$ cat config.mk
export PLATFORM = asap7
export DESIGN_NAME = multi_magic_scoreboard
export DESIGN_NICKNAME = d
export VERILOG_FILES = /design/src/rtl/multi_magic_scoreboard.sv
export SDC_FILE = /design/constraint.sdc
export NUM_CORES = 1
export LEC_CHECK = 0
export BUFFER_PORTS_ARGS = -buffer_cell BUFx2_ASAP7_75t_R
export CAP_MARGIN = 20
export CELL_PAD_IN_SITES_DETAIL_PLACEMENT = 0
export CELL_PAD_IN_SITES_GLOBAL_PLACEMENT = 1
export CORE_MARGIN = 1.2
export CORE_UTILIZATION = 42
export CORNER = TC
export CTS_BUF_LIST = BUFx8_ASAP7_75t_R BUFx16f_ASAP7_75t_R
export CTS_CLUSTER_DIAMETER = 50
export DETAILED_ROUTE_END_ITERATION = 10
export PLACE_DENSITY_LB_ADDON = 0.1
export SETUP_SLACK_MARGIN = 20.0
export SLEW_MARGIN = 20
export SYNTH_ARGS = -nofsm -noshare
export SYNTH_HDL_FRONTEND = slang
export SYNTH_SLANG_ARGS = --single-unit
$ cat constraint.sdc
# times in ps, capacitances in fF
create_clock -name clk -period 340 [get_ports clk]
set_input_delay 68 -clock clk [delete_from_list [all_inputs] [get_ports clk]]
set_output_delay 68 -clock clk [all_outputs]
set_load 3 [all_outputs]
$ cat src/rtl/multi_magic_scoreboard.sv
// Scoreboard that tracks up to NUM_TRACK captured packets through an in-order DUT
// and checks each one against the DUT output when it leaves. Optional macro: SB_STICKY_FAIL_EN.
module multi_magic_scoreboard #(
  parameter int DEPTH     = 8,
  parameter int WIDTH     = 8,
  parameter int NUM_TRACK = 2,
  parameter int CNTWID    = $clog2(DEPTH) + 1,
  parameter int SLOTW     = (NUM_TRACK > 1) ? $clog2(NUM_TRACK) : 1
) (
  input  logic             clk,
  input  logic             rst,
  input  logic             push,
  input  logic             pop,
  input  logic             start,
  input  logic [WIDTH-1:0] data_in,
  input  logic [WIDTH-1:0] data_out,
  output logic             data_out_vld,
  output logic [SLOTW-1:0] exit_slot,
  output logic             prop_signal,
  output logic [SLOTW:0]   captured_cnt,
  output logic             all_done
);

  typedef enum logic [1:0] {
    IDLE  = 2'd0,
    TRACK = 2'd1,
    DONE  = 2'd2
  } slot_state_t;

  localparam logic [SLOTW:0]    MAX_CNT = (SLOTW + 1)'(NUM_TRACK);
  localparam logic [CNTWID-1:0] FULL    = CNTWID'(DEPTH);
  localparam logic [CNTWID-1:0] ONE     = CNTWID'(1);

  slot_state_t       state  [NUM_TRACK];
  logic [CNTWID-1:0] pos    [NUM_TRACK];
  logic [WIDTH-1:0]  stored [NUM_TRACK];
  logic [CNTWID-1:0] occ;
  logic [SLOTW:0]    cnt;

  logic              push_acc;
  logic              pop_acc;
  logic              cap_found;
  logic [SLOTW-1:0]  cap_idx;
  logic              capture;
  logic [CNTWID-1:0] cap_pos;
  logic              exit_hit;
  logic [SLOTW-1:0]  exit_idx;
  logic [WIDTH-1:0]  exit_data;
  logic              match;

  assign push_acc = push && (occ < FULL);
  assign pop_acc  = pop && (occ != '0);
  assign capture  = start && push_acc && cap_found;
  // A simultaneous pop shifts the new packet one place closer to the head.
  assign cap_pos  = pop_acc ? occ : (occ + ONE);

  // Scan downwards so the lowest-index idle slot is the one left selected.
  always_comb begin
    cap_found = 1'b0;
    cap_idx   = '0;
    for (int i = NUM_TRACK - 1; i >= 0; i--) begin
      if (state[i] == IDLE) begin
        cap_found = 1'b1;
        cap_idx   = SLOTW'(i);
      end
    end
  end

  always_comb begin
    exit_hit  = 1'b0;
    exit_idx  = '0;
    exit_data = '0;
    for (int i = 0; i < NUM_TRACK; i++) begin
      if (pop_acc && (state[i] == TRACK) && (pos[i] == ONE)) begin
        exit_hit  = 1'b1;
        exit_idx  = SLOTW'(i);
        exit_data = stored[i];
      end
    end
  end

  assign match = (exit_data == data_out);

  always_comb begin
    all_done = 1'b1;
    for (int i = 0; i < NUM_TRACK; i++) begin
      if (state[i] != DONE) all_done = 1'b0;
    end
  end

  always_ff @(posedge clk) begin
    if (rst) begin
      occ <= '0;
      cnt <= '0;
      for (int i = 0; i < NUM_TRACK; i++) begin
        state[i]  <= IDLE;
        pos[i]    <= '0;
        stored[i] <= '0;
      end
    end else begin
      if (push_acc && !pop_acc) occ <= occ + ONE;
      else if (pop_acc && !push_acc) occ <= occ - ONE;

      if (capture && (cnt < MAX_CNT)) cnt <= cnt + 1'b1;

      for (int i = 0; i < NUM_TRACK; i++) begin
        if (capture && (cap_idx == SLOTW'(i))) begin
          state[i]  <= TRACK;
          pos[i]    <= cap_pos;
          stored[i] <= data_in;
        end else if ((state[i] == TRACK) && pop_acc) begin
          pos[i] <= pos[i] - ONE;
          if (pos[i] == ONE) state[i] <= DONE;
        end
      end
    end
  end

`ifdef SB_STICKY_FAIL_EN
  logic fail;

  always_ff @(posedge clk) begin
    if (rst) fail <= 1'b0;
    else if (exit_hit && !match) fail <= 1'b1;
  end

  assign prop_signal = !fail && (!exit_hit || match);
`else
  assign prop_signal = !exit_hit || match;
`endif

  assign data_out_vld = exit_hit;
  assign exit_slot    = exit_idx;
  assign captured_cnt = cnt;

endmodule

==> results.json, run 1 <==
{
  "status": "finished with violations",
  "failed_checks": "negative setup slack",
  "cts_root_buffer": "BUFx8",
  "gp_congestion": 0.557,
  "path_cells": "AND2x2, AND5x2, BUFx6f, AND4x1, AOI211x1, OA33x2, AOI22x1, AO31x2, BUFx6f",
  "clock_sinks": 34,
  "clock_skew_ps": 1.73,
  "cp_slowest_cell": "DFFHQNx1",
  "synth_area_um2": 33.3,
  "power.switching_uw": 93.2,
  "htreeDepth": 2,
  "yosysMostFrequentCell": "DFFHQNx1",
  "synthTopCellsByCount": "DFFHQNx1 (34), INVx1 (32), AND3x1 (19)",
  "vias": 2591,
  "clk-insertion-delay-late_ps": 47,
  "die_area_um2": 128,
  "cp.required_ps": 272,
  "internal_power_uw": 233,
  "hp-start": "data_in[2]",
  "path_delay_family": "simple AND/OR/NAND/NOR gates",
  "critical_path_arrival_ps": 357,
  "combPwrFrac_pct": 30.0,
  "clkPwrFrac_pct": 28.3,
  "ff2ff_path_depth": 9,
  "start_util_pct": 43.5,
  "swShare_pct": 28.6,
  "syn_area_per_cell_um2": 0.123,
  "io_buffer_count": 26,
  "whs_path_depth": 2,
  "setup_tns_ps": -84.6,
  "fin_cells": 396,
  "floorplan.core_area_um2": 76.5,
  "final_area_um2": 42.0,
  "cts_tree": "built",
  "place.detailed.hpwl_um": 530,
  "start_kind": "register",
  "die_w_um": 11.3,
  "final_util_pct": 54.9,
  "grt_overflow": 0,
  "grtUsageTotal_pct": 6.84,
  "critical_path.endpoint_type": "primary output",
  "first_pass_iters": 2,
  "async_flop_share_pct": 0,
  "syn-num-nets": 291,
  "critical-path-max-stage-delay_ps": 60,
  "synth_area_leaders": "DFFHQNx1 (30%), AND3x1 (5.0%), OA211x2 (4.9%)",
  "ys_seq_area_share_pct": 29.8,
  "grt_max_degree": 18,
  "finalMaxSlewViolations": 0,
  "placedCellCount": 383,
  "yosysUniqueCellTypes": 38,
  "r2r-end": "pos[0][1]",
  "drt_iter0_drc": 48,
  "ys.flop_type": "DFFHQNx1",
  "cts_buffers": 5,
  "cp_common_cell": "BUFx6f",
  "area_growth_pct": 26.3,
  "setup_ws_ps": -84.6,
  "syn_inst": 270,
  "post-place-ws_ps": -46.2,
  "min_path_type": "in -> reg",
  "wirelength_um": 687,
  "power-per-cell-area_nw_per_um2": 7770,
  "max_slew_margin_pct": 53.1,
  "finalSetupViolations": 1,
  "leakage_nw": 42.5,
  "peakVddDrop_mv": 1.86,
  "viasPerCell": 6.54,
  "postPlaceCellArea_um2": 39.3,
  "critPathMaxFanout": 6,
  "fmax_mhz": 2360,
  "synth-seq-cells": 34,
  "ioPinCount": 27,
  "die_h_um": 11.3,
  "n_antenna_cell": 0,
  "remaining_drc_errors": 0,
  "drtAntennaViolNets": 0,
  "ctsHoldBuffers": 0,
  "grt_pass1_wl_um": 1120,
  "clk_pin_slew_ps": 15,
  "period_share_pct": 125,
  "drv_cap": 0,
  "holdPathEnd": "stored[0][10]",
  "tightest_slew_ps": 150,
  "critPathKind": "reg -> out",
  "synth_top_cell_by_area": "DFFHQNx1",
  "drt-wirelength-per-cell_um": 1.73,
  "num-nets-final": 353,
  "fp-row-count": 32,
  "rsz0062_at_grt": "true",
  "grt_pass1_vias": 2413,
  "r2r_start": "occ[2]",
  "drive_gt1_share_pct": 43.7,
  "clock_path_buffers": 2,
  "hold_violations": 0,
  "path_buf_inv": 2,
  "yosysWarningCount": 1,
  "r2r_setup_slack_ps": 25,
  "seqPwrFrac_pct": 41.7,
  "finalCriticalPeriod_ps": 425,
  "synth.top_cell.area_share_pct": 29.8
}
-- per-layer routing --
metal	vias to the layer above	wire, µm	track usage (%)
M3	84	319	13.2
M4	23	37	1.89
M6	0	0	0
M1	1082	-	-
M2	1402	311	16.4
M7	-	0	0
M5	0	19	1.66
-- power by group through the flow --
stage          registers [mW]  logic, mW  clock network [mW]
2_1_floorplan           0.141     0.0714                   0
3_3_place_gp            0.140     0.0927                   0
3_5_place_dp            0.140     0.0928                   0
4_1_cts                 0.136     0.0946              0.0930
5_1_grt                 0.137      0.103              0.0963
6_report                0.136     0.0980              0.0923
-- cell usage in the layout, fill, tap and decap left out, types with 3 or more instances in the layout --
master    instances
BUFx6f           14
BUFx2            24
OA211x2          14
OR2x2             4
AO22x1            8
DFFHQNx1         34
AND3x1           16
AOI21x1           6
OR3x1            11
AND2x2           10
AO21x1           16
NOR3x1            3
OA21x2           12
OAI21x1          10
BUFx8             5
OR5x1             3
AND4x1            8
AOI211x1          3
AND3x4            3
XNOR2x2           6
NAND2x1          17
XOR2x2            4
NOR2x1            7
BUFx3            32
INVx1            33
OR4x1             5
-- timing repair --
item / 4_1_cts / 5_1_grt
setup endpoints to repair: 3 / 6
pin swaps: 13 / 12
gates cloned: 1 / 0
setup buffers: 3 / 2
gates resized for setup: 13 / 16
-- sequential cells by signal, indices dropped and copies added, names as in the netlist --
name / count
stored: 16
pos: 8
occ: 4
state: 4
captured_cnt: 2
-- through the flow --
step	power [mW]	hold slack [ps]
after floorplan	0.212	59.4
after global placement	0.232	68.1
after detailed placement	0.232	68.7
after CTS	0.324	44.0
after global routing	0.336	43.6
final	0.326	44.0
-- area by class of cell --
type / instances / area (µm²)
well taps: 64 / 1.87
fillers: 456 / 34.5
flip-flops and latches: 34 / 9.91
repair buffers: 70 / 6.59
inverters: 35 / 1.68
clock buffers: 5 / 0.875
clock inverters: 2 / 0.0875
multi-input cells: 186 / 21.0
-- worst register-to-register path: cells and delay by family, from the launching register on --
family | cells | stage delay, ps
buf+inv | 3 | 53
flops | 1 | 55
compound gates | 2 | 66
simple gates | 4 | 132
-- worst max-delay path by stage --
stage | start | end | slack (ps) | depth (start not counted)
finish | pos[1][2] | prop_signal | -85 | 9
CTS | pos[1][1] | prop_signal | -87 | 9
global route | pos[1][2] | prop_signal | -93 | 9
detailed placement | pop | prop_signal | -46 | 10
floorplan | pos[1][1] | prop_signal | -30 | 8
global placement | pop | prop_signal | -45 | 10
-- cells by family after synthesis --
| logic type | Yosys count | share of synthesized area (%) |
|---|---|---|
| AND/OR/NAND/NOR | 94 | 26.8 |
| XOR/XNOR | 10 | 4.82 |
| AO/OA/AOI/OAI | 82 | 29.3 |
| flip-flops | 34 | 29.8 |
| buffers and inverters | 50 | 9.29 |
Power figures use the tool's default switching activity.
==> run 2, diff against run 1 <==
--- a/config.mk
+++ b/config.mk
@@ -17,7 +17,7 @@
 export DETAILED_ROUTE_END_ITERATION = 10
 export PLACE_DENSITY_LB_ADDON = 0.1
 export SETUP_SLACK_MARGIN = 20.0
-export SLEW_MARGIN = 20
+export SKIP_LAST_GASP = 1
 export SYNTH_ARGS = -nofsm -noshare
 export SYNTH_HDL_FRONTEND = slang
 export SYNTH_SLANG_ARGS = --single-unit
==> run 2 against run 1 <==
The flow still finishes with violations (negative setup slack); clock-buffer cell count is the same; combinational power shrank 1%; sequential power is essentially flat; via count shrank 0.42%; sequential share of layout area grew 0.11 points; clock skew grew 0.12 ps; fmax shrank 0.13%; clock power grew 0.4%; critical path depth is the same; largest power group unchanged; setup slack lost 0.56 ps.
==> results.json, run 2 (synthesis gave the netlist of run 1 again) <==
{
  "status": "finished with violations",
  "failed_checks": "negative setup slack",
  "r2r_start": "occ[3]",
  "setup_tns_ps": -85.2,
  "clock_skew_ps": 1.85,
  "path_cells": "AND2x2, AND5x2, BUFx6f, AND4x1, AOI211x1, OA33x2, AOI22x1, AO31x2, BUFx6f",
  "clk_pin_slew_ps": 15,
  "setup_ws_ps": -85.2,
  "r2r_setup_slack_ps": 27,
  "num-nets-final": 353,
  "whs_path_depth": 2,
  "drv_cap": 0,
  "period_share_pct": 125,
  "holdPathEnd": "stored[0][10]",
  "gp_congestion": 0.557,
  "area_growth_pct": 25.8,
  "critPathKind": "reg -> out",
  "dr_wl_m3_um": 315,
  "wirelength_um": 685,
  "largest-register": "stored",
  "grtUsageTotal_pct": 6.84,
  "power-per-cell-area_nw_per_um2": 7780,
  "finalCriticalPeriod_ps": 425,
  "post-place-ws_ps": -46.2,
  "htreeDepth": 2,
  "final_cell_mix": "DFFHQNx1 (34), INVx1 (33), BUFx3 (33)",
  "postPlaceCellArea_um2": 39.3,
  "combPwrFrac_pct": 29.7,
  "reg_top3": "stored x16, pos x8",
  "first_pass_iters": 3,
  "grt_overflow": 0,
  "hp-start": "data_in[2]",
  "cts_buffers": 5,
  "viasPerCell": 6.52,
  "clkPwrFrac_pct": 28.5,
  "grt_pass1_wl_um": 1120,
  "die_w_um": 11.3,
  "ctsHoldBuffers": 0,
  "clock_path_buffers": 2,
  "vias": 2580,
  "cp_slowest_cell": "DFFHQNx1",
  "leakage_nw": 42.1,
  "die_area_um2": 128,
  "cts_root_buffer": "BUFx8",
  "start_util_pct": 43.5,
  "hold_violations": 0,
  "drt-wirelength-per-cell_um": 1.73,
  "critical-path-max-stage-delay_ps": 60,
  "m4WireLength_um": 36,
  "critical_path.endpoint_type": "primary output",
  "min_path_type": "in -> reg",
  "largest_reg_flops": 16,
  "floorplan.core_area_um2": 76.5,
  "rsz0062_at_grt": "true",
  "r2r-end": "pos[0][1]",
  "finalMaxSlewViolations": 0,
  "tightest_slew_ps": 149,
  "swShare_pct": 28.6,
  "io_buffer_count": 26,
  "remaining_drc_errors": 0,
  "cp_common_cell": "BUFx6f",
  "grt_max_degree": 18,
  "seqPwrFrac_pct": 41.8,
  "layout_commonest_cell": "DFFHQNx1",
  "ioPinCount": 27,
  "drtAntennaViolNets": 0,
  "ff2ff_path_depth": 9,
  "die_h_um": 11.3,
  "place.detailed.hpwl_um": 530,
  "final_area_um2": 41.8,
  "drt_iter0_drc": 51,
  "drive_gt1_share_pct": 43.7,
  "peakVddDrop_mv": 1.86,
  "max_slew_margin_pct": 53.4,
  "cts_tree": "built",
  "power.switching_uw": 93.1,
  "wl_m2_um": 312,
  "clk-insertion-delay-late_ps": 47,
  "start_kind": "register",
  "fp-row-count": 32,
  "n_antenna_cell": 0,
  "critPathMaxFanout": 6,
  "fmax_mhz": 2350,
  "cp.required_ps": 272,
  "finalSetupViolations": 1,
  "critical_path_arrival_ps": 357,
  "clock_sinks": 34,
  "grt_pass1_vias": 2413,
  "internal_power_uw": 232
}
## run 2: changes by cell type in the layout (fill, tap and decap cells not counted)
cell / delta
BUFx6f: -2
AND3x2: +1
AND3x4: -1
BUFx3: +1
BUFx4f: +1
## run 2: layout make-up
class / instances / area [µm²]
Clock buffer: 5 / 0.875
Clock inverter: 2 / 0.0875
Fill cell: 460 / 34.7
Inverter: 35 / 1.68
Multi-Input combinational cell: 186 / 20.9
Sequential cell: 34 / 9.91
Tap cell: 64 / 1.87
Timing Repair Buffer: 70 / 6.50
## run 2: worst max-delay path, delay by kind of cell, from the launching register on
family / cells / cell delay, ps
AOI/OAI and AO/OA: 4 / 98
buffers and inverters: 2 / 42
DFF: 1 / 60
and+or+nand+nor: 3 / 108
## run 2: worst max path at each step
stage	startpoint	to	slack [ps]	depth (start not counted)
floorplan	pos[1][1]	prop_signal	-30	8
global placement	pop	prop_signal	-45	10
detailed placement	pop	prop_signal	-46	10
CTS	pos[1][1]	prop_signal	-87	9
global route	pos[1][2]	prop_signal	-93	9
finish	pos[1][2]	prop_signal	-85	9
## run 2: power by group through the flow
stage,clock network (mW),logic [mW],registers (mW)
2_1_floorplan,0,0.0714,0.141
3_3_place_gp,0,0.0927,0.140
3_5_place_dp,0,0.0928,0.140
4_1_cts,0.0930,0.0938,0.136
5_1_grt,0.0963,0.102,0.137
6_report,0.0927,0.0967,0.136
## run 2: layer usage
metal / share of wire, % / GRT usage [%]
M7: 0 / 0
M6: 0 / 0
M5: 3.1 / 1.66
M4: 5.3 / 1.89
M3: 46 / 13.2
M2: 46 / 16.4
## run 2: what timing repair did
item	in CTS	in global routing
setup buffers	3	2
setup endpoints to repair	3	7
cloned	1	0
resized for setup	11	14
pin swaps	12	12
## run 2: per-stage QoR
stage	power, mW	hold WS (ps)	instances	util (%)
4_1_cts	0.323	44.0	394	53.7
3_5_place_dp	0.232	68.7	383	51.3
3_3_place_gp	0.232	68.1	383	51.3
2_1_floorplan	0.212	59.4	270	-
5_1_grt	0.334	43.6	396	54.7
6_report	0.325	44.3	396	54.7
==> run 3, diff against run 2 <==
==> constraint.sdc (replaced) <==
# times in ps, capacitances in fF
create_clock -name clk -period 340 [get_ports clk]
set_input_delay 85 -clock clk [delete_from_list [all_inputs] [get_ports clk]]
set_output_delay 85 -clock clk [all_outputs]
set_load 3 [all_outputs]
==> run 3 against run 2 <==
The run still ends with negative setup slack unresolved; setup slack lost 20 ps; clock skew grew 0.62 ps; sequential share of layout area shrank 0.066 points; hold slack gained 16 ps; critical path type unchanged; critical endpoint unchanged; largest cell class unchanged.
==> results.json, run 3 (synthesis gave the netlist of run 1 again) <==
{
  "gp_congestion": 0.568,
  "remaining_drc_errors": 0,
  "reg_top3": "stored x16, pos x8",
  "largest-register": "stored",
  "power-per-cell-area_nw_per_um2": 7930,
  "setup_ws_ps": -105,
  "wl_m2_um": 302,
  "leakage_nw": 41.8,
  "r2r_setup_slack_ps": 29,
  "ioPinCount": 27,
  "largest_reg_flops": 16,
  "clkPwrFrac_pct": 29.6,
  "use_m3_pct": 13.5,
  "cts_buffers": 5,
  "cts_root_buffer": "BUFx8",
  "drv_cap": 0,
  "postPlaceCellArea_um2": 40.0,
  "tightest_slew_ps": 66.8,
  "die_area_um2": 128,
  "n_antenna_cell": 0,
  "grt_pass1_wl_um": 1140,
  "finalMaxSlewViolations": 0,
  "final_util_pct": 54.8,
  "use_m2_pct": 16.4,
  "swShare_pct": 29.4,
  "htreeDepth": 2,
  "viasPerCell": 6.48,
  "critPathMaxFanout": 5,
  "cp.required_ps": 255,
  "die_w_um": 11.3,
  "power.switching_uw": 97.7,
  "clk-insertion-delay-late_ps": 48,
  "critical_path_arrival_ps": 360,
  "critPathKind": "reg -> out",
  "grt_pass1_vias": 2553,
  "drive_gt1_share_pct": 44.4,
  "fmax_mhz": 2250,
  "grtUsageTotal_pct": 6.96,
  "first_pass_iters": 2,
  "drt_iter0_drc": 64,
  "grt_overflow": 0,
  "finalCriticalPeriod_ps": 445,
  "period_share_pct": 131,
  "clk_pin_slew_ps": 16,
  "final_area_um2": 41.9,
  "critical_path.endpoint_type": "primary output",
  "drt-wirelength-per-cell_um": 1.71,
  "floorplan.core_area_um2": 76.5,
  "area_growth_pct": 26.1,
  "io_buffer_count": 26,
  "peakVddDrop_mv": 1.96,
  "clock_sinks": 34,
  "hold_violations": 0,
  "clock_skew_ps": 2.47,
  "dr_wl_m3_um": 320,
  "top_usage_layer": "M2",
  "grt_max_degree": 18,
  "num-nets-final": 360,
  "finalSetupViolations": 3,
  "failed_checks": "negative setup slack",
  "vias": 2618,
  "start_util_pct": 43.5,
  "rsz0062_at_grt": "true",
  "cts_tree": "built",
  "die_h_um": 11.3,
  "wirelength_um": 689,
  "m4WireLength_um": 44,
  "final_cell_mix": "BUFx3 (41), DFFHQNx1 (34), INVx1 (31)",
  "fp-row-count": 32,
  "m4_usage_pct": 1.99,
  "max_slew_margin_pct": 79.1,
  "layout_commonest_cell": "BUFx3",
  "clock_path_buffers": 2,
  "drtAntennaViolNets": 0,
  "status": "finished with violations",
  "min_path_type": "in -> reg",
  "seqPwrFrac_pct": 40.8,
  "place.detailed.hpwl_um": 533,
  "combPwrFrac_pct": 29.6,
  "start_kind": "register",
  "internal_power_uw": 235
}
## run 3: changes by cell type in the layout (fill, tap and decap cells not counted), sizes merged
cell  before  now
INV       37   38
BUF       75   82
## run 3: critical path, cell delays in order (launching register included)
cell and delay [ps]:
DFFHQNx1 57, INVx2 11, OR5x1 57, AO21x1 32, BUFx6f 23, OR3x1 29, OA33x2 38, AOI22x1 18
AO31x2 22, BUFx2 23
## run 3: power by group through the flow
stage,Combinational (mW),Clock (mW),Sequential [mW]
after global placement,0.0974,0,0.139
after detailed placement,0.0977,0,0.139
final,0.0984,0.0984,0.136
after floorplan,0.0714,0,0.141
after CTS,0.0987,0.0992,0.136
after global routing,0.103,0.103,0.136
## run 3: final timing paths
kind / cells after the start / to / start
max: 9 / prop_signal / state[1][1]
min: 2 / stored[0][13] / data_in[5]
max reg2reg: 9 / pos[0][1] / occ[1]
min reg2reg: 2 / stored[0][13] / stored[0][13]
## run 3: final cells by class
type / instances / area [µm²]
inverter: 35 / 1.65
clock buffer: 5 / 0.875
multi-input combinational: 186 / 20.5
clock inverter: 3 / 0.190
tap: 64 / 1.87
sequential: 34 / 9.91
fill: 436 / 34.6
timing repair buffer: 77 / 6.95
## run 3: through the flow
stage	total power [mW]	setup TNS [ps]	hold WS, ps	setup slack (ps)	instances
after global routing	0.342	-166	59.5	-121	404
final	0.332	-128	59.8	-105	404
after floorplan	0.212	-46.9	59.4	-46.9	270
after CTS	0.334	-133	59.8	-107	404
after detailed placement	0.237	-78.4	67.5	-78.1	393
after global placement	0.237	-76.9	68.2	-76.9	393
## run 3: timing repair
item,in CTS,in global routing
setup buffers,2,0
hold buffers,0,0
pin swaps,3,0
gates resized for setup,13,0
cloned,1,0
endpoints found under the setup margin,3,3
## run 3: per-layer routing
metal  share of wire, %  vias to the layer above
M7                    0                        -
M3                   46                       95
M4                  6.4                       24
M5                  3.0                        0
M6                    0                        0
M2                   44                     1402
M1                    -                     1097
